The PDK used here is IHP SG13G2 with a modified .lib file: the timing, capacitance and power values were changed, while the .lef, .gds and wire RC files are unchanged. All results below are for the modified .lib, and differ from what the original PDK gives.

--- src/rtl/seq_arbiter_pkg.sv ---
// Shared types and reset constants for the round-robin sequence arbiter.
// The state encoding is fixed: IDLE=00, RUN=01, DONE=10, and 11 is illegal.
package seq_arbiter_pkg;

    localparam int ST_W = 2;

    typedef enum logic [ST_W-1:0] {
        IDLE = 2'b00,
        RUN  = 2'b01,
        DONE = 2'b10
    } state_t;

    localparam state_t RST_STATE = IDLE;
    localparam logic   RST_BIT   = 1'b0;

endpackage

--- src/rtl/seq_arbiter_rr_pick.sv ---
// Combinational rotate-priority find-first.
// The search starts at ptr+1 (mod N) and wraps around.
module rr_pick #(
    parameter int N    = 4,
    parameter int ID_W = $clog2(N)
) (
    input  logic [N-1:0]    req,
    input  logic [ID_W-1:0] ptr,
    output logic [N-1:0]    win,
    output logic [ID_W-1:0] win_id,
    output logic            any
);

    logic found_s;
    logic hit_s;

    function automatic logic [ID_W-1:0] rot_idx(input logic [ID_W-1:0] p, input int i);
        int t;
        t = (int'(p) + 1 + i) % N;
        return ID_W'(t);
    endfunction

    // Walk requesters in rotated order; the first hit claims the grant.
    always_comb begin
        win     = '0;
        win_id  = '0;
        found_s = 1'b0;
        hit_s   = 1'b0;
        for (int i = 0; i < N; i++) begin
            hit_s                  = req[rot_idx(ptr, i)] & ~found_s;
            win[rot_idx(ptr, i)]   = hit_s;
            win_id                 = hit_s ? rot_idx(ptr, i) : win_id;
            found_s                = found_s | hit_s;
        end
    end

    assign any = |req;

endmodule

--- src/rtl/seq_arbiter.sv ---
// Round-robin arbiter that hands a fixed-length strobe sequence to one requester at a time.
// The FSM, run counter, rotation pointer and all registered outputs live here.
module seq_arbiter
    import seq_arbiter_pkg::*;
#(
    parameter int N   = 4,
    parameter int LEN = 3
) (
    input  logic                 CLK,
    input  logic                 R,
    input  logic [N-1:0]         req,
    input  logic                 abort,
    output logic [N-1:0]         grant,
    output logic [$clog2(N)-1:0] gid,
    output logic                 busy,
    output logic                 s,
    output logic                 done
);

    localparam int                ID_W     = $clog2(N);
    localparam int                CNT_W    = $clog2(LEN);
    localparam logic [CNT_W-1:0]  CNT_LAST = CNT_W'(LEN - 1);
    localparam logic [ID_W-1:0]   PTR_RST  = ID_W'(N - 1);

    state_t            state_r, state_nx;
    logic [CNT_W-1:0]  cnt_r, cnt_nx;
    logic [ID_W-1:0]   ptr_r, ptr_nx;
    logic [N-1:0]      grant_r, grant_nx;
    logic [ID_W-1:0]   gid_r, gid_nx;
    logic              busy_r, busy_nx;
    logic              s_r, s_nx;
    logic              done_r, done_nx;

    logic [N-1:0]      win_s;
    logic [ID_W-1:0]   win_id_s;
    logic              any_s;

    rr_pick #(
        .N    (N),
        .ID_W (ID_W)
    ) u_pick (
        .req    (req),
        .ptr    (ptr_r),
        .win    (win_s),
        .win_id (win_id_s),
        .any    (any_s)
    );

    // Next-state and next-output decode; outputs come from the post-edge state so they register cleanly.
    always_comb begin
        state_nx = state_r;
        cnt_nx   = cnt_r;
        ptr_nx   = ptr_r;
        grant_nx = grant_r;
        gid_nx   = gid_r;
        case (state_r)
            IDLE: begin
                if (any_s) begin
                    state_nx = RUN;
                    grant_nx = win_s;
                    gid_nx   = win_id_s;
                    cnt_nx   = '0;
                end else begin
                    grant_nx = '0;
                end
            end
            RUN: begin
                if (abort || (cnt_r == CNT_LAST)) begin
                    state_nx = DONE;
                    grant_nx = '0;
                end else begin
                    cnt_nx = cnt_r + CNT_W'(1'b1);
                end
            end
            DONE: begin
                state_nx = IDLE;
                ptr_nx   = gid_r;
                grant_nx = '0;
            end
            default: begin
                state_nx = IDLE;
                grant_nx = '0;
                cnt_nx   = '0;
            end
        endcase
        busy_nx = (state_nx == RUN);
        done_nx = (state_nx == DONE);
        s_nx    = (state_nx == RUN) ? cnt_nx[0] : 1'b0;
    end

    // State, counter, pointer and output registers.
    always_ff @(posedge CLK or negedge R) begin
        if (!R) begin
            state_r <= RST_STATE;
            cnt_r   <= '0;
            ptr_r   <= PTR_RST;
            grant_r <= '0;
            gid_r   <= '0;
            busy_r  <= RST_BIT;
            s_r     <= RST_BIT;
            done_r  <= RST_BIT;
        end else begin
            state_r <= state_nx;
            cnt_r   <= cnt_nx;
            ptr_r   <= ptr_nx;
            grant_r <= grant_nx;
            gid_r   <= gid_nx;
            busy_r  <= busy_nx;
            s_r     <= s_nx;
            done_r  <= done_nx;
        end
    end

    assign grant = grant_r;
    assign gid   = gid_r;
    assign busy  = busy_r;
    assign s     = s_r;
    assign done  = done_r;

endmodule

--- config.mk ---
export PLATFORM = ihp-sg13g2
export DESIGN_NAME = seq_arbiter
export DESIGN_NICKNAME = d
export VERILOG_FILES = /design/src/rtl/seq_arbiter_pkg.sv /design/src/rtl/seq_arbiter_rr_pick.sv /design/src/rtl/seq_arbiter.sv
export SDC_FILE = /design/constraint.sdc
export NUM_CORES = 1
export LEC_CHECK = 0
export BUFFER_PORTS_ARGS = -buffer_cell sg13g2_buf_4
export CAP_MARGIN = 20
export CORE_MARGIN = 24
export CORE_UTILIZATION = 35
export CTS_CLUSTER_DIAMETER = 60
export DETAILED_ROUTE_END_ITERATION = 12
export HOLD_SLACK_MARGIN = 0.12
export LIB_FILES = /design/modified/sg13g2_stdcell_typ_1p20V_25C.lib
export MAX_ROUTING_LAYER = Metal4
export PLACE_DENSITY = 0.65
export SYNTH_ARGS = -nofsm -noshare
export SYNTH_HDL_FRONTEND = slang
export SYNTH_SLANG_ARGS = --single-unit
--- constraint.sdc ---
create_clock -name CLK -period 1.9 [get_ports CLK]
set_input_delay 0.19 -clock CLK [delete_from_list [all_inputs] [get_ports CLK]]
set_output_delay 0.19 -clock CLK [all_outputs]
set_load 0.03 [all_outputs]
--- ihp-sg13g2_excerpts/config.mk ---
# Excerpt of ihp-sg13g2/config.mk
# The design's config.mk overrides what is set with ?=.
export DONT_USE_CELLS += \
sg13g2_lgcp_1 \
sg13g2_sighold \
sg13g2_slgcp_1 \
sg13g2_dfrbp_2
export IO_PLACER_V ?= Metal2
export IO_PLACER_H ?= Metal3
export MIN_ROUTING_LAYER    ?= Metal2
export MAX_ROUTING_LAYER    ?= Metal5
--- ihp-sg13g2_excerpts/tech.lef ---
# Excerpt of ihp-sg13g2/lef/sg13g2_tech.lef
LAYER Metal2
  TYPE ROUTING ;
  DIRECTION VERTICAL ;
  PITCH 0.48 ;
  WIDTH 0.20 ;
END Metal2
LAYER Metal3
  TYPE ROUTING ;
  DIRECTION HORIZONTAL ;
  PITCH 0.42 ;
  WIDTH 0.20 ;
END Metal3
LAYER Metal4
  TYPE ROUTING ;
  DIRECTION VERTICAL ;
  PITCH 0.48 ;
  WIDTH 0.20 ;
END Metal4
LAYER Metal5
  TYPE ROUTING ;
  DIRECTION HORIZONTAL ;
  PITCH 0.42 ;
  WIDTH 0.20 ;
END Metal5
# Excerpt of ihp-sg13g2/lef/sg13g2_stdcell.lef
SITE CoreSite
  CLASS CORE ;
  SIZE 0.48 BY 3.78 ;
END CoreSite
--- ihp-sg13g2_excerpts/setRC.tcl ---
# Excerpt of ihp-sg13g2/setRC.tcl
# Resistance in kohm and capacitance in pF, per um of wire. Final timing uses extracted values instead.
set_layer_rc -layer Metal2 -resistance 2.53519E-03 -capacitance 1.69121E-04
set_layer_rc -layer Metal3 -resistance 1.54329E-03 -capacitance 1.82832E-04
set_layer_rc -layer Metal4 -resistance 6.31424E-04 -capacitance 1.66454E-04
set_layer_rc -layer Metal5 -resistance 6.84051E-04 -capacitance 8.57431E-05
set_wire_rc -signal -resistance 2.07259E-03 -capacitance 1.73072E-04
set_wire_rc -clock -resistance 2.48603E-03 -capacitance 1.44812E-04
--- ihp-sg13g2_excerpts/modified/cells.lib ---
/* modified .lib: these are not the original PDK's values */
/* An excerpt, not the whole library; the values are the modified ones that the flow read. Cells:
   for some kinds of gate, the type with the most total area after synthesis of the first run. It
   also covers part of the worst setup path after synthesis of the first run. Some of that path's
   arcs have their delay table, with only the index points near the path's slews and loads. Further
   tables are examples, with their first few index points only. Other cells, attributes and tables
   are omitted. */
/* /design/modified/sg13g2_stdcell_typ_1p20V_25C.lib (modified) */
library (sg13g2_stdcell_typ_1p20V_25C) {
  delay_model : table_lookup;
  capacitive_load_unit (1,pf);
  leakage_power_unit : "1pW";
  time_unit : "1ns";
  voltage_unit : "1V";
  input_threshold_pct_fall : 50;
  input_threshold_pct_rise : 50;
  nom_voltage : 1.2;
  output_threshold_pct_fall : 50;
  output_threshold_pct_rise : 50;
  slew_lower_threshold_pct_fall : 20;
  slew_lower_threshold_pct_rise : 20;
  slew_upper_threshold_pct_fall : 80;
  slew_upper_threshold_pct_rise : 80;
  power_lut_template (POWER_7x7ds1) {
    variable_1 : input_transition_time;
    variable_2 : total_output_net_capacitance;
  }
  lu_table_template (TIMING_DELAY_7x7ds1) {
    variable_1 : input_net_transition;
    variable_2 : total_output_net_capacitance;
  }
  power_lut_template (passive_POWER_7x1ds1) {
    variable_1 : input_transition_time;
  }
  cell (sg13g2_a21oi_1) {
    area : 9.072;
    cell_leakage_power : 255.284;
    pin (Y) {
      direction : "output";
      function : "!((A1*A2)+B1)";
      timing () {
        related_pin : "A1";
        timing_sense : negative_unate;
        timing_type : combinational;
        cell_rise (TIMING_DELAY_7x7ds1) {
          index_1 ("0.0186, 0.0966");
          index_2 ("0.001, 0.0234, 0.039");
          values ( \
            "0.0839693, 0.319878, 0.481037", \
            "0.13004, 0.37798, 0.539898" \
          );
        }
      }
    }
    pin (A1) {
      direction : "input";
      capacitance : 0.00277281;
    }
    pin (A2) {
      direction : "input";
      capacitance : 0.00280553;
    }
    pin (B1) {
      direction : "input";
      capacitance : 0.00264803;
    }
  }
  cell (sg13g2_and2_1) {
    area : 9.072;
    cell_leakage_power : 265.587;
    pin (X) {
      direction : "output";
      function : "(A*B)";
      timing () {
        related_pin : "A";
        timing_sense : positive_unate;
        timing_type : combinational;
        cell_rise (TIMING_DELAY_7x7ds1) {
          index_1 ("0.0186, 0.0966, 0.174");
          index_2 ("0.001, 0.0234");
          values ( \
            "0.0669605, 0.136433", \
            "0.0994721, 0.169927", \
            "0.120807, 0.192097" \
          );
        }
      }
    }
    pin (A) {
      direction : "input";
      capacitance : 0.00302565;
    }
    pin (B) {
      direction : "input";
      capacitance : 0.00301798;
    }
  }
  cell (sg13g2_buf_16) {
    area : 45.36;
    cell_leakage_power : 2424.43;
    pin (X) {
      direction : "output";
      function : "A";
      timing () {
        related_pin : "A";
        timing_sense : positive_unate;
        timing_type : combinational;
        cell_rise (TIMING_DELAY_7x7ds1) {
          index_1 ("0.0186, 0.0966");
          index_2 ("0.001, 0.3744");
          values ( \
            "0.0649247, 0.150733", \
            "0.108588, 0.19578" \
          );
        }
      }
      internal_power () {
        related_pin : "A";
        rise_power (POWER_7x7ds1) {
          index_1 ("0.0186, 0.0966");
          index_2 ("0.001, 0.3744");
          values ( \
            "0.0454134, 0.0505376", \
            "0.0446993, 0.048256" \
          );
        }
      }
    }
    pin (A) {
      direction : "input";
      capacitance : 0.0175614;
    }
  }
  cell (sg13g2_dfrbpq_1) {
    area : 48.9888;
    cell_leakage_power : 1082.29;
    pin (Q) {
      direction : "output";
      function : "IQ";
      timing () {
        related_pin : "CLK";
        timing_sense : non_unate;
        timing_type : rising_edge;
        cell_rise (TIMING_DELAY_7x7ds1) {
          index_1 ("0.0186, 0.0966");
          index_2 ("0.0234, 0.039, 0.0648, 0.108");
          values ( \
            "0.327903, 0.392011, 0.498378, 0.6753", \
            "0.384359, 0.448638, 0.554476, 0.731515" \
          );
        }
      }
    }
    pin (CLK) {
      direction : "input";
      capacitance : 0.00299125;
      internal_power () {
        rise_power (passive_POWER_7x1ds1) {
          index_1 ("0.0186, 0.0966");
          values ( \
            "0.00916884, 0.00884821" \
          );
        }
      }
    }
    pin (D) {
      direction : "input";
      capacitance : 0.00153319;
    }
    pin (RESET_B) {
      direction : "input";
      capacitance : 0.00549359;
    }
    ff (IQ,IQN) {
      clear : "RESET_B'";
      clocked_on : "CLK";
      next_state : "D";
    }
  }
  cell (sg13g2_inv_1) {
    area : 5.4432;
    cell_leakage_power : 104.585;
    pin (Y) {
      direction : "output";
      function : "!(A)";
      timing () {
        related_pin : "A";
        timing_sense : negative_unate;
        timing_type : combinational;
        cell_rise (TIMING_DELAY_7x7ds1) {
          index_1 ("0.0186, 0.0966, 0.174");
          index_2 ("0.001, 0.0234, 0.039");
          values ( \
            "0.0300245, 0.123949, 0.18708", \
            "0.0581568, 0.185973, 0.251619", \
            "0.0722106, 0.235104, 0.308406" \
          );
        }
      }
    }
    pin (A) {
      direction : "input";
      capacitance : 0.00286745;
    }
  }
  cell (sg13g2_mux2_2) {
    area : 19.9584;
    cell_leakage_power : 544.354;
    pin (X) {
      direction : "output";
      function : "(!S*A0)+(S*A1)";
      timing () {
        related_pin : "A0";
        timing_sense : positive_unate;
        timing_type : combinational;
        cell_rise (TIMING_DELAY_7x7ds1) {
          index_1 ("0.0186, 0.0966");
          index_2 ("0.001, 0.0468, 0.078");
          values ( \
            "0.094512, 0.17615, 0.222573", \
            "0.134073, 0.216181, 0.262527" \
          );
        }
      }
    }
    pin (A0) {
      direction : "input";
      capacitance : 0.00268892;
    }
    pin (A1) {
      direction : "input";
      capacitance : 0.00278901;
    }
    pin (S) {
      direction : "input";
      capacitance : 0.00489091;
    }
  }
  cell (sg13g2_nand2_2) {
    area : 10.8864;
    pin (Y) {
      direction : "output";
      function : "!(A*B)";
      timing () {
        related_pin : "B";
        timing_sense : negative_unate;
        timing_type : combinational;
        cell_fall (TIMING_DELAY_7x7ds1) {
          index_1 ("0.174, 0.3294, 0.6408");
          index_2 ("0.001, 0.0468");
          values ( \
            "0.0997241, 0.284401", \
            "0.123287, 0.357436", \
            "0.1539, 0.471617" \
          );
        }
      }
    }
    pin (A) {
      direction : "input";
      capacitance : 0.00570345;
    }
    pin (B) {
      direction : "input";
      capacitance : 0.00582739;
    }
  }
  cell (sg13g2_nand2b_1) {
    area : 9.072;
    cell_leakage_power : 207.075;
    pin (Y) {
      direction : "output";
      function : "!(!A_N*B)";
    }
    pin (A_N) {
      direction : "input";
      capacitance : 0.00228702;
    }
    pin (B) {
      direction : "input";
      capacitance : 0.00308588;
    }
  }
  cell (sg13g2_nor2_1) {
    area : 7.2576;
    cell_leakage_power : 164.189;
    pin (Y) {
      direction : "output";
      function : "!(A+B)";
    }
    pin (A) {
      direction : "input";
      capacitance : 0.003588;
    }
    pin (B) {
      direction : "input";
      capacitance : 0.00344449;
    }
  }
  cell (sg13g2_nor2b_1) {
    area : 9.072;
    pin (Y) {
      direction : "output";
      function : "!(A+!B_N)";
      timing () {
        related_pin : "B_N";
        timing_sense : positive_unate;
        timing_type : combinational;
        cell_rise (TIMING_DELAY_7x7ds1) {
          index_1 ("0.174, 0.3294, 0.6408");
          index_2 ("0.001, 0.0234, 0.039");
          values ( \
            "0.166356, 0.338931, 0.456881", \
            "0.206535, 0.380153, 0.498378", \
            "0.261578, 0.439284, 0.557028" \
          );
        }
      }
    }
    pin (A) {
      direction : "input";
      capacitance : 0.00344971;
    }
    pin (B_N) {
      direction : "input";
      capacitance : 0.0026738;
    }
  }
  cell (sg13g2_o21ai_1) {
    area : 9.072;
    cell_leakage_power : 163.366;
    pin (Y) {
      direction : "output";
      function : "!((A1+A2)*B1)";
      timing () {
        related_pin : "A2";
        timing_sense : negative_unate;
        timing_type : combinational;
        cell_rise (TIMING_DELAY_7x7ds1) {
          index_1 ("0.0966, 0.174, 0.3294");
          index_2 ("0.001, 0.0234, 0.039");
          values ( \
            "0.108993, 0.31247, 0.446048", \
            "0.134592, 0.355626, 0.489747", \
            "0.171524, 0.43585, 0.577875" \
          );
        }
      }
      internal_power () {
        related_pin : "B1";
        rise_power (POWER_7x7ds1) {
          index_1 ("0.0186, 0.0966, 0.174");
          index_2 ("0.001, 0.0234, 0.039");
          values ( \
            "0.00131187, 0.00170969, 0.00170378", \
            "0.00119306, 0.00152686, 0.00155704", \
            "0.00130792, 0.0014148, 0.00152043" \
          );
        }
      }
    }
    pin (A1) {
      direction : "input";
      capacitance : 0.00438302;
    }
    pin (A2) {
      direction : "input";
      capacitance : 0.00434278;
    }
    pin (B1) {
      direction : "input";
      capacitance : 0.00417252;
    }
  }
  cell (sg13g2_or2_1) {
    area : 9.072;
    cell_leakage_power : 170.045;
    pin (X) {
      direction : "output";
      function : "(A+B)";
      timing () {
        related_pin : "A";
        timing_sense : positive_unate;
        timing_type : combinational;
        cell_rise (TIMING_DELAY_7x7ds1) {
          index_1 ("0.0186, 0.0966, 0.174");
          index_2 ("0.001, 0.0234");
          values ( \
            "0.10766, 0.233671", \
            "0.178643, 0.305653", \
            "0.224419, 0.35309" \
          );
        }
      }
    }
    pin (A) {
      direction : "input";
      capacitance : 0.00286375;
    }
    pin (B) {
      direction : "input";
      capacitance : 0.00266466;
    }
  }
  cell (sg13g2_xnor2_1) {
    area : 14.5152;
    cell_leakage_power : 249.302;
    pin (Y) {
      direction : "output";
      function : "!(A^B)";
      timing () {
        related_pin : "A";
        timing_sense : non_unate;
        timing_type : combinational;
        cell_rise (TIMING_DELAY_7x7ds1) {
          index_1 ("0.0186, 0.0966");
          index_2 ("0.001, 0.0234");
          values ( \
            "0.0652753, 0.223698", \
            "0.0983254, 0.2623" \
          );
        }
      }
    }
    pin (A) {
      direction : "input";
      capacitance : 0.00652128;
    }
    pin (B) {
      direction : "input";
      capacitance : 0.00590244;
    }
  }
}
Results with the modified .lib:
### Word-level counts from Yosys, hierarchy flattened

Index checks and enable logic that the tools add are counted.

| storage, ports and cells | value |
|---|---|
| bits in registers | 15 |
| output and inout bits | 9 |

| operators by class | value |
|---|---|
| add/sub/neg operators | 5 |
| $lt $le $gt $ge | 8 |
| eq/ne operators | 8 |
| mux-type cells | 33 |
| bitwise operators | 10 |
| reduce and logical (&&, ||, !) cells | 9 |

Operator list:

| operator | number |
|---|---|
| 2-bit two-way mux | 8 |
| 4-bit bitwise mux | 3 |
| 2-bit by 3-bit less-than comparator with 1-bit output, second input constant | 4 |
| 1-bit two-way mux | 9 |
| 1-bit binary-select mux with 2-bit select | 4 |
| 1-bit demux with 2-bit select | 4 |
| 2-bit by 1-bit greater-or-equal comparator with 1-bit output, second input constant | 4 |
| 4-bit two-way mux | 2 |
| 4-bit one-hot mux with 2 select lines | 1 |
| 2-bit by 1-bit adder with 2-bit output, second input constant | 3 |
| 2-bit == test, second input constant | 3 |
| 2-bit inequality test, second input constant | 3 |
| 2-bit one-hot mux with 3 select lines | 1 |
| 2-bit adder, second input constant | 2 |
| 4-bit bitwise AND | 1 |
| 2-bit by 1-bit == test with 1-bit output, second input constant | 2 |
| 1-bit logical AND | 4 |
| 1-bit inverter | 4 |
| 2-bit one-hot mux with 2 select lines | 1 |
| 4-bit OR reduction | 1 |
| 1-bit bitwise AND | 3 |
| 3-bit AND reduction | 1 |
| 2-bit logical NOT | 1 |
| 1-bit OR | 2 |
| 2 further kinds | 2 |

### Logic depth before layout (Yosys ltp)

Gate-level depths: netlist of the first run.

| logic depth | value |
|---|---|
| depth after elaboration | 14 |
| mapped depth | 5 |
| mapped depth without buffers | 4 |

### By module

Synthesis of the first run repeated with hierarchy kept, for this count alone.

| unflattened totals | value |
|---|---|
| cells, all modules | 90 |
| area, all modules | 1378.9 µm² |

By module, submodules not included:

| module | times used | cells each | area each (µm²) | seq. area each (µm²) |
|---|---|---|---|---|
| seq_arbiter | 1 | 52 | 1039.7 | 636.9 |
| rr_pick | 1 | 38 | 339.3 | 0.0 |

### Worst setup path before layout of the first run

OpenSTA, ideal clock, no wires.

| timing path | value |
|---|---|
| kind | reg2reg |
| start point | register state_r[0] |
| end point | register grant_r[0] (netlist: grant[0]) |
| library setup time | 204 ps |
| data arrival time | 1107 ps |
| required time | 1696 ps |
| path slack | 590 ps |
| cell stages (with the launch flop) | 4 |
| path buffers | 0 |
| clock period less this slack | 1310 ps |
| path through | dfrbpq_1 -> nor2b_1 -> nand2_2 -> o21ai_1 |

| between the ends | value |
|---|---|
| longest elaborated chain between the ends | 2 |
| elaborated cells on any way between the ends | 4 |

Ends and longest elaborated chain:

| element | line | RTL |
|---|---|---|
| start: declaration | seq_arbiter.sv:25 | `state_t state_r, state_nx;` |
| start signal: assignment | seq_arbiter.sv:103 | `state_r <= state_nx;` |
| 2-bit by 1-bit == test with 1-bit output or 2-bit logical NOT (tied branches) | seq_arbiter.sv:56 | `case (state_r)` |
| 4-bit one-hot mux with 2 select lines or 2-bit inequality test (tied branches) | n/a |  |
| end signal: assignment | seq_arbiter.sv:106 | `grant_r <= grant_nx;` |
| end: declaration | seq_arbiter.sv:28 | `logic [N-1:0] grant_r, grant_nx;` |

Parallel ways exist; a longest one is shown, timed or not.
A chain may end at the register's enable or synchronous reset.

### Final worst setup path of the first run

| timing path | value |
|---|---|
| start point | register ptr_r[1] |
| end point | register grant_r[3] (netlist: grant[3]) |

| between the ends | value |
|---|---|
| longest elaborated chain between the ends | 14 |
| elaborated cells on any way between the ends | 46 |

Ends and longest elaborated chain:

| element | line | RTL |
|---|---|---|
| start: declaration | seq_arbiter.sv:27 | `logic [ID_W-1:0] ptr_r, ptr_nx;` |
| start signal: assignment | seq_arbiter.sv:105 | `ptr_r <= ptr_nx;` |
| 2-bit by 1-bit adder with 2-bit output (*) | seq_arbiter_rr_pick.sv:19 | `t = (int'(p) + 1 + i) % N;` |
| 2-bit adder or 1-bit binary-select mux with 2-bit select (tied branches) | seq_arbiter_rr_pick.sv:19, seq_arbiter_rr_pick.sv:30 |  |
| 1-bit binary-select mux with 2-bit select or 1-bit two-way mux (tied branches) | seq_arbiter_rr_pick.sv:30 | `hit_s = req[rot_idx(ptr, i)] & ~found_s;` |
| 1-bit two-way mux (not written as such) or 1-bit inverter (tied branches) | seq_arbiter_rr_pick.sv:30 |  |
| 1-bit bitwise AND | seq_arbiter_rr_pick.sv:30 |  |
| 1-bit OR | seq_arbiter_rr_pick.sv:33 | `found_s = found_s \| hit_s;` |
| 1-bit inverter | seq_arbiter_rr_pick.sv:30 |  |
| 1-bit bitwise AND | seq_arbiter_rr_pick.sv:30 |  |
| 1-bit OR | seq_arbiter_rr_pick.sv:33 |  |
| 1-bit inverter | seq_arbiter_rr_pick.sv:30 |  |
| 1-bit bitwise AND | seq_arbiter_rr_pick.sv:30 |  |
| 4-bit bitwise mux (*) | seq_arbiter_rr_pick.sv:31 | `win[rot_idx(ptr, i)] = hit_s;` |
| 4-bit two-way mux (*) | seq_arbiter.sv:58 | `if (any_s) begin` |
| 4-bit one-hot mux with 2 select lines (*) | seq_arbiter.sv:56 |  |

Every way passes the cells marked *; elsewhere a longest branch is shown, timed or not. The select of a mux whose other input is x is not followed.

### The excerpt's cells in the synthesized netlist of the first run

Instances and area:

| library cell | number | total area (µm²) |
|---|---|---|
| dfrbpq_1 | 13 | 636.9 |
| o21ai_1 | 16 | 145.2 |
| buf_16 | 2 | 90.7 |
| nand2b_1 | 7 | 63.5 |
| a21oi_1 | 5 | 45.4 |
| nor2_1 | 6 | 43.5 |
| mux2_2 | 2 | 39.9 |
| nor2b_1 | 4 | 36.3 |
| inv_1 | 6 | 32.7 |
| and2_1 | 3 | 27.2 |
| xnor2_1 | 1 | 14.5 |
| nand2_2 | 1 | 10.9 |
| or2_1 | 1 | 9.1 |
| types not in the excerpt (14) | 25 | 288.3 |
| all cells | 92 | 1484.0 |

### Slew, load and delay along the worst setup path after synthesis of the first run

OpenSTA, ideal clock, no wires.

| start of the path | value |
|---|---|
| kind | reg2reg |
| launch clock arrival | 0.0000 ns |

Arcs:

| library cell | pins | edge in and out | input transition (ns) | fanout | load (pF) | cell delay (ns) | output arrival (ns) |
|---|---|---|---|---|---|---|---|
| dfrbpq_1 | CLK -> Q | rise -> rise | 0.0000 | 6 | 0.0508 | 0.4273 | 0.4273 |
| nor2b_1 | B_N -> Y | rise -> rise | 0.3153 | 6 | 0.0224 | 0.3685 | 0.7958 |
| nand2_2 | B -> Y | rise -> fall | 0.2985 | 4 | 0.0145 | 0.1845 | 0.9804 |
| o21ai_1 | A2 -> Y | fall -> rise | 0.1341 | 1 | 0.0015 | 0.1263 | 1.1067 |

| at the end point | value |
|---|---|
| data arrival time | 1.1067 ns |
| required time | 1.6962 ns |
| path slack | 0.5895 ns |

Results with the modified .lib:
==> impl_metrics.toml, run 1 <==
[sta]
fin_crit_ns = 1.48
hold_viol_final = 0
tightest_slew_ns = 0.339
slew_viol_final = 0
drv_fanout = 0
setup_viol = 0
relSlewSlack_pct = 86.5
rsz0062_at_grt = "false"
skew_ns = 0.00263
post-route-period-util_pct = 78.0
max_freq_mhz = 675
tns_ns = 0

[power]
p_sw_uw = 378
p_leak_uw = 0.379
internal_power_uw = 611
power_uw = 990
sequentialPowerShare_pct = 51.7
comb_power_share_pct = 40.8
ir_drop_uv = 3620
switching_share_pct = 38.2
power_density_nw_per_um2 = 603
power_frac_clock_pct = 7.5

[synthesis]
synth_top_area_cell = "dfrbpq_1"
mappedNetlistNets = 99
synth_top_area_share_pct = 42.9
synth-warning-count = 1
synthTopCellsByArea = "dfrbpq_1 43%, o21ai_1 9.8%, buf_16 6.1%"
yosys.cell_types.count = 27
avgSynthCellArea_um2 = 16.1
syn_inst = 92
synth_seq_cells = 13
synth_ff_type = "dfrbpq_1"
synth-seq-area-share_pct = 42.9
syn_area_um2 = 1480

[clocking]
htreeDepth = 1
cts_setup_buffers = 0
cts_hold_buf = 0
clk_latency_ns = 0.20
clock_sinks = 13
clockRootBuffer = "buf_2"
cts_tree = "built"
cts.path.max_buffers = 2
clk_pin_slew_worst_paths_ns = 0.08
cts-resized-gates = 0
cts_buffers = 3

[flow_run]
cap_violations = 0

[drt]
drcViolationCount = 0
wire_per_inst_um = 22.6
drt_first_iter_violations = 49
via_count = 705
final_antenna_net_count = 0
drt-pass1-iter-count = 4
viasPerCell = 6.29
wl_mm = 2.54

[layout]
stdcell_count = 112
final_cell_mix = "16 x o21ai_1, 15 x buf_4, 13 x dfrbpq_1"
nFillCells = 249
mostFrequentLayoutCell = "o21ai_1"
num_antenna_cells = 0
final_nets = 120
drive_gt1_share_pct = 22.3
area_growth_pct = 10.5

[place]
hpwl_mm = 2.01
place_inst = 108
numPortBuffers = 15
routabilityCongestion = 0.605

[worst_setup_path]
cp_num_cells = 5
critPathLaunchType = "flop"
path_max_fanout = 8
critPathSlowestCell = "dfrbpq_1"
critical_path.top_delay_family = "compound AO/OA/AOI/OAI gates"
r2r_cells = 5
crit_chain = "buf_1, nand2b_1, a21oi_1, a21oi_1, o21ai_1"
path_buf_inv = 1
reg2reg_from = "ptr_r[1]"
crit_top_cell = "a21oi_1"
cp_data_required_time_ns = 1.90
cp_data_arrival_time_ns = 1.48
cp_slowest_stage_delay_ns = 0.44
endpoint_kind = "flop"
rrSetupSlack_ns = 0.42
r2r_end = "grant[3]"
path_class = "flop to flop"

[die]
taps = 0
die_w_um = 113
core_um2 = 3920
ios = 16
die_area_um2 = 12800
chipHeight_um = 113
start_util_pct = 37.9
row_count = 16

[global_routing]
antenna_found_initial = 0
grt_pass1_vias = 717
grt_pass1_wl_mm = 4.30
grt_max_degree = 9
grt_usage_pct = 4.19
gr-total-overflow = 0

[worst_hold_path]
worstHoldPathType = "input pin to async pin"

[status]
status = "completed"
==> final cells by class <==
| type | count | area (µm²) | area share (%) |
|---|---|---|---|
| Clock buffer | 3 | 27.2 | 1.66 |
| Sequential cell | 13 | 637 | 38.8 |
| Timing Repair Buffer | 21 | 261 | 15.9 |
| Inverter | 6 | 32.7 | 1.99 |
| Clock inverter | 1 | 5.44 | 0.332 |
| Multi-Input combinational cell | 68 | 677 | 41.3 |
==> cell usage after synthesis, types with 2 or more instances <==
cell,instances
buf_16,2
inv_1,6
o21ai_1,16
nand4_1,2
a21oi_1,5
a22oi_1,4
nor4_2,2
mux2_2,2
nand2_1,6
nand2b_1,7
and2_1,3
nor2_1,6
nor2b_1,4
dfrbpq_1,13
nand3_1,2
==> power groups by stage <==
stage	clock [µW]	sequential (µW)	combinational, µW
finish	74.7	512	403
floorplan	0	564	235
global route	88.3	525	454
global placement	0	519	402
detailed placement	0	521	404
CTS	77.7	512	410
==> cell families (layout without fill, tap and decap cells) <==
| kind of cell | after synthesis | in the layout | synth area share, % |
|---|---|---|---|
| muxes | 2 | 2 | 2.69 |
| and+or+nand+nor | 39 | 39 | 25.3 |
| DFF | 13 | 13 | 42.9 |
| AOI/OAI and AO/OA | 26 | 26 | 16.6 |
| xor gates and xnor gates | 1 | 1 | 0.978 |
| buffers and inverters | 11 | 31 | 11.5 |
==> how the worst max path moves through the flow <==
stage                     startpoint        to  slack [ns]
after global placement        req[2]    gid[1]        0.50
after detailed placement      req[2]    gid[1]        0.48
after floorplan           state_r[0]  grant[0]        0.59
final                       ptr_r[1]  grant[3]        0.42
after global routing        ptr_r[1]  grant[3]        0.25
after CTS                   ptr_r[1]  grant[3]        0.47
==> stage by stage <==
step                      hold slack, ns  worst slack [ns]  cell area, µm²  utilization (%)
after floorplan                    0.334             0.590            1480                -
after global placement             0.445             0.505            1610             41.0
after detailed placement           0.448             0.476            1610             41.0
after CTS                          0.247             0.469            1640             41.9
after global routing               0.225             0.251            1640             41.9
final                              0.253             0.419            1640             41.9
==> worst reg2reg max path: stages, from the launching register on <==
cell	delay [ns]
dfrbpq_1	0.44
buf_1	0.23
nand2b_1	0.12
a21oi_1	0.17
a21oi_1	0.16
o21ai_1	0.17
==> layer usage <==
metal	global-route usage, %	wire [µm]
Metal2	7.63	1340
Metal3	4.76	1120
Metal4	0	73
Metal5	-	0
==> flip-flops by register name, summed over array words and instances, names as in the netlist <==
signal and count:
done 1, cnt_r 2, grant 4, state_r 1
ptr_r 2, gid 2, s 1
Note: power is estimated with default switching activity, not from simulation.
==> inputs of run 2 (changes only) <==
--- a/config.mk
+++ b/config.mk
@@ -14,7 +14,7 @@
 export HOLD_SLACK_MARGIN = 0.12
 export LIB_FILES = /design/modified/sg13g2_stdcell_typ_1p20V_25C.lib
 export MAX_ROUTING_LAYER = Metal4
-export PLACE_DENSITY = 0.65
+export PLACE_DENSITY = 0.67
 export SYNTH_ARGS = -nofsm -noshare
 export SYNTH_HDL_FRONTEND = slang
 export SYNTH_SLANG_ARGS = --single-unit
==> constraint.sdc (replaced) <==
create_clock -name CLK -period 1.2 [get_ports CLK]
set_input_delay 0.12 -clock CLK [delete_from_list [all_inputs] [get_ports CLK]]
set_output_delay 0.12 -clock CLK [all_outputs]
set_load 0.03 [all_outputs]
Results with the modified .lib:
==> impl_metrics.toml, run 2 (synthesized netlist as in run 1, its figures left out) <==
[worst_setup_path]
rrSetupSlack_ns = -0.008
cp_data_required_time_ns = 1.25
critPathLaunchType = "flop"
reg2reg_from = "ptr_r[1]"
cp_data_arrival_time_ns = 1.26
endpoint_kind = "flop"
r2r_cells = 5
r2r_end = "gid[0]"
path_max_fanout = 3
path_class = "flop to flop"

[drt]
final_antenna_net_count = 0
wl_mm = 2.81
drt-pass1-iter-count = 4
viasPerCell = 6.12
drcViolationCount = 0
via_count = 783
drt_first_iter_violations = 46
wire_per_inst_um = 21.9

[layout]
num_antenna_cells = 0
final_nets = 136
final_cell_mix = "16 x o21ai_1, 15 x buf_4, 12 x buf_1"
largest_register_ffs = 4
drive_gt1_share_pct = 36.7
postLayoutCoreUtil_pct = 47.3
mostFrequentLayoutCell = "o21ai_1"
area_growth_pct = 24.9

[worst_hold_path]
worstHoldPathType = "input pin to async pin"

[die]
row_count = 16
chipHeight_um = 113
die_area_um2 = 12800
taps = 0
start_util_pct = 37.9
core_um2 = 3920
die_w_um = 113
ios = 16

[clocking]
clk_latency_ns = 0.20
cts_tree = "built"
cts_buffers = 3
clk_pin_slew_worst_paths_ns = 0.08
clock_sinks = 13
cts.path.max_buffers = 2
clockRootBuffer = "buf_2"
cts_hold_buf = 0
htreeDepth = 1

[sta]
rsz0062_at_grt = "true"
drv_fanout = 0
slew_viol_final = 0
tightest_slew_ns = 0.196
relSlewSlack_pct = 92.2
skew_ns = 0.00401
fin_ws_ns = -0.00828
post-route-period-util_pct = 101
setup_viol = 1
hold_viol_final = 0
max_freq_mhz = 828
fin_crit_ns = 1.21

[status]
failed_checks = "negative setup slack"
status = "finished, violations left"

[power]
power_density_nw_per_um2 = 943
p_leak_uw = 0.353
ir_drop_uv = 4870

[global_routing]
grt_usage_pct = 4.52
grt_pass1_vias = 810
gr-total-overflow = 0
grt_pass1_wl_mm = 4.66
grt_max_degree = 9
antenna_found_initial = 0

[flow_run]
cap_violations = 0

[place]
numPortBuffers = 15
hpwl_mm = 2.19
routabilityCongestion = 0.601
place_ws_ns = -0.0532
==> run 2: cell count changes in the layout (fill, tap and decap cells not counted) <==
| cell | delta |
|---|---|
| dfrbpq_2 | +4 |
| buf_1 | +6 |
| nor2_1 | -2 |
| a21oi_2 | +4 |
| dfrbpq_1 | -4 |
| nor2b_1 | -1 |
| buf_2 | +8 |
| nor4_1 | -1 |
| a21oi_1 | -4 |
| nor4_2 | +1 |
| buf_8 | +2 |
| nor2b_2 | +1 |
| nor2_2 | +2 |
==> run 2: worst max-delay path, cell delays in order (launching register included) <==
cell and delay (ns):
dfrbpq_2 0.34, buf_2 0.12, mux2_2 0.19, a22oi_1 0.15, o21ai_1 0.10, mux2_2 0.15
==> run 2: layout make-up <==
cell class / instances / area (µm²)
Clock buffer: 3 / 27.2
Clock inverter: 1 / 5.44
Fill cell: 240 / 2060
Inverter: 6 / 32.7
Multi-Input combinational cell: 68 / 720
Sequential cell: 13 / 644
Timing Repair Buffer: 37 / 425
==> run 2: how the worst max path moves through the flow <==
stage / start / end / depth (start not counted) / slack, ns
3_5_place_dp: state_r[0] / grant[1] / 5 / -0.05
5_1_grt: ptr_r[0] / gid[1] / 4 / -0.12
6_report: ptr_r[1] / gid[0] / 5 / -0.008
4_1_cts: ptr_r[0] / gid[1] / 4 / -0.02
2_1_floorplan: done / gid[1] / 4 / 0.004
3_3_place_gp: ptr_r[0] / gid[1] / 4 / -0.01
==> run 2: metal layers <==
metal / wire (µm) / GRT usage [%] / vias to the layer above / part of all wire (%)
Metal1: - / - / 401 / -
Metal2: 1580 / 8.19 / 372 / 56
Metal3: 1190 / 5.16 / 10 / 43
Metal4: 27 / 0 / 0 / 0.96
Metal5: 0 / - / - / 0
==> run 2: power breakdown <==
group / internal, µW / switching (µW) / total (µW)
Sequential: 694 / 83.0 / 777
Combinational: 351 / 503 / 854
Clock: 33.3 / 84.9 / 119
==> run 2: through the flow <==
step / setup TNS (ns) / total power (µW) / cells / hold WS, ns / cell area [µm²]
after floorplan: 0 / 1290 / 92 / 0.264 / 1500
after global placement: -0.0175 / 1520 / 118 / 0.396 / 1700
after detailed placement: -0.0810 / 1530 / 118 / 0.397 / 1700
after CTS: -0.0223 / 1690 / 126 / 0.172 / 1790
after global routing: -0.282 / 1890 / 128 / 0.140 / 1850
final: -0.00828 / 1750 / 128 / 0.180 / 1850
==> run 2: what timing repair did <==
item	CTS	global route
resized for setup	6	13
pin swaps	4	7
endpoints found under the setup margin	5	8
setup buffers	4	2
==> inputs of run 3 (changes only) <==
--- a/config.mk
+++ b/config.mk
@@ -14,7 +14,7 @@
 export HOLD_SLACK_MARGIN = 0.12
 export LIB_FILES = /design/modified/sg13g2_stdcell_typ_1p20V_25C.lib
 export MAX_ROUTING_LAYER = Metal4
-export PLACE_DENSITY = 0.67
+export PLACE_DENSITY_LB_ADDON = 0.05
 export SYNTH_ARGS = -nofsm -noshare
 export SYNTH_HDL_FRONTEND = slang
 export SYNTH_SLANG_ARGS = --single-unit
Results with the modified .lib:
==> impl_metrics.toml, run 3 (synthesized netlist as in run 1, its figures left out) <==
[clocking]
clk_latency_ns = 0.20
cts_tree = "built"
htreeDepth = 1
cts_hold_buf = 0
cts_buffers = 3
clockRootBuffer = "buf_2"
clk_pin_slew_worst_paths_ns = 0.08
cts.path.max_buffers = 2
clock_sinks = 13

[drt]
drt_first_iter_violations = 59
final_antenna_net_count = 0
via_count = 739
wl_mm = 2.80
wire_per_inst_um = 21.1
wl_metal4_um = 5
viasPerCell = 5.56
route.metal3.wl_mm = 1.34
drt-pass1-iter-count = 2
drt-metal2-wl_mm = 1.46
drcViolationCount = 0

[sta]
fin_crit_ns = 1.26
hold_viol_final = 0
drv_fanout = 0
rsz0062_at_grt = "true"
skew_ns = 0.000423
post-route-period-util_pct = 105
setup_viol = 3
max_freq_mhz = 796
tightest_slew_ns = 0.192
relSlewSlack_pct = 92.3
slew_viol_final = 0
fin_ws_ns = -0.0569

[worst_setup_path]
reg2reg_from = "ptr_r[0]"
cp_data_arrival_time_ns = 1.25
r2r_end = "gid[1]"
cp_data_required_time_ns = 1.19
path_class = "flop to flop"
critPathLaunchType = "flop"
endpoint_kind = "flop"
r2r_cells = 5
path_max_fanout = 4
crit_start = "ptr_r[0]"
rrSetupSlack_ns = -0.06

[power]
comb_power_share_pct = 49.0
p_sw_uw = 673
power_density_nw_per_um2 = 921
p_leak_uw = 0.336
ir_drop_uv = 6660
sequentialPowerShare_pct = 44.0
power_frac_clock_pct = 6.9
internal_power_uw = 1080
switching_share_pct = 38.4

[place]
numPortBuffers = 15
place_inst = 125
routabilityCongestion = 0.603
hpwl_mm = 2.29

[layout]
drive_gt1_share_pct = 34.6
stdcell_count = 133
largest_register_ffs = 4
final_nets = 141
postLayoutCoreUtil_pct = 48.6
nFillCells = 248
mostFrequentLayoutCell = "buf_1"
area_growth_pct = 28.2
final_cell_mix = "18 x buf_1, 16 x o21ai_1, 15 x buf_4"
num_antenna_cells = 0

[worst_hold_path]
worstHoldPathType = "input pin to async pin"

[global_routing]
grt_pass1_wl_mm = 4.51
antenna_found_initial = 0
top_usage_layer = "Metal2"
gr-total-overflow = 0
grt_max_degree = 9
grt_usage_pct = 4.45
grt_pass1_vias = 785
metal2_usage_pct = 7.29
grt_use_metal3_pct = 5.67
use_metal4_pct = 0

[flow_run]
cap_violations = 0

[status]
status = "finished, violations left"
failed_checks = "negative setup slack"

[die]
taps = 0
ios = 16
start_util_pct = 37.9
chipHeight_um = 113
row_count = 16
die_w_um = 113
core_um2 = 3920
die_area_um2 = 12800
[run 3: changes by cell type in the layout (fill, tap and decap cells not counted), sizes merged]
cell,previous run,this run
buf,40,45
[run 3: power groups by stage]
stage	logic [µW]	registers, µW	clock network, µW
after detailed placement	780	787	0
after floorplan	385	901	0
after global routing	950	786	143
after CTS	824	775	124
after global placement	792	783	0
final	859	771	121
[run 3: worst max path at each step]
| stage | endpoint | slack, ns | depth (start not counted) |
|---|---|---|---|
| floorplan | gid[1] | 0.004 | 4 |
| global placement | gid[1] | -0.06 | 4 |
| detailed placement | grant[1] | -0.05 | 5 |
| CTS | gid[1] | -0.06 | 5 |
| global route | gid[1] | -0.14 | 5 |
| finish | gid[1] | -0.06 | 5 |
[run 3: timing repair]
action | CTS | global route
gates resized for setup | 5 | 9
setup endpoints to repair | 5 | 7
pin swaps | 4 | 7
setup buffers | 2 | 3
[run 3: area by class of cell]
class,count,area (µm²),share of cell area (%)
multi-input combinational,68,720,37.8
sequential,13,644,33.8
clock inverter,1,5.44,0.286
timing repair buffer,42,474,24.9
clock buffer,3,27.2,1.43
inverter,6,32.7,1.72
[run 3: per-stage QoR]
stage	total power [µW]	hold slack (ns)	area, µm²	setup slack (ns)	setup TNS, ns
2_1_floorplan	1290	0.264	1500	0.00445	0
3_3_place_gp	1570	0.400	1780	-0.0576	-0.109
3_5_place_dp	1570	0.399	1780	-0.0451	-0.0827
4_1_cts	1720	0.173	1850	-0.0590	-0.0590
5_1_grt	1880	0.150	1900	-0.140	-0.382
6_report	1750	0.174	1900	-0.0569	-0.0691
[run 3: worst max-delay path: stages, from the launching register on]
cell	delay, ns
dfrbpq_2	0.32
buf_2	0.13
buf_8	0.11
nor4_2	0.21
nor4_2	0.11
a22oi_1	0.17
[run 3: per-layer routing]
layer,part of all wire (%),up-vias
Metal3,48,6
Metal2,52,327
Metal1,-,406
Metal5,0,-
Metal4,0.18,0
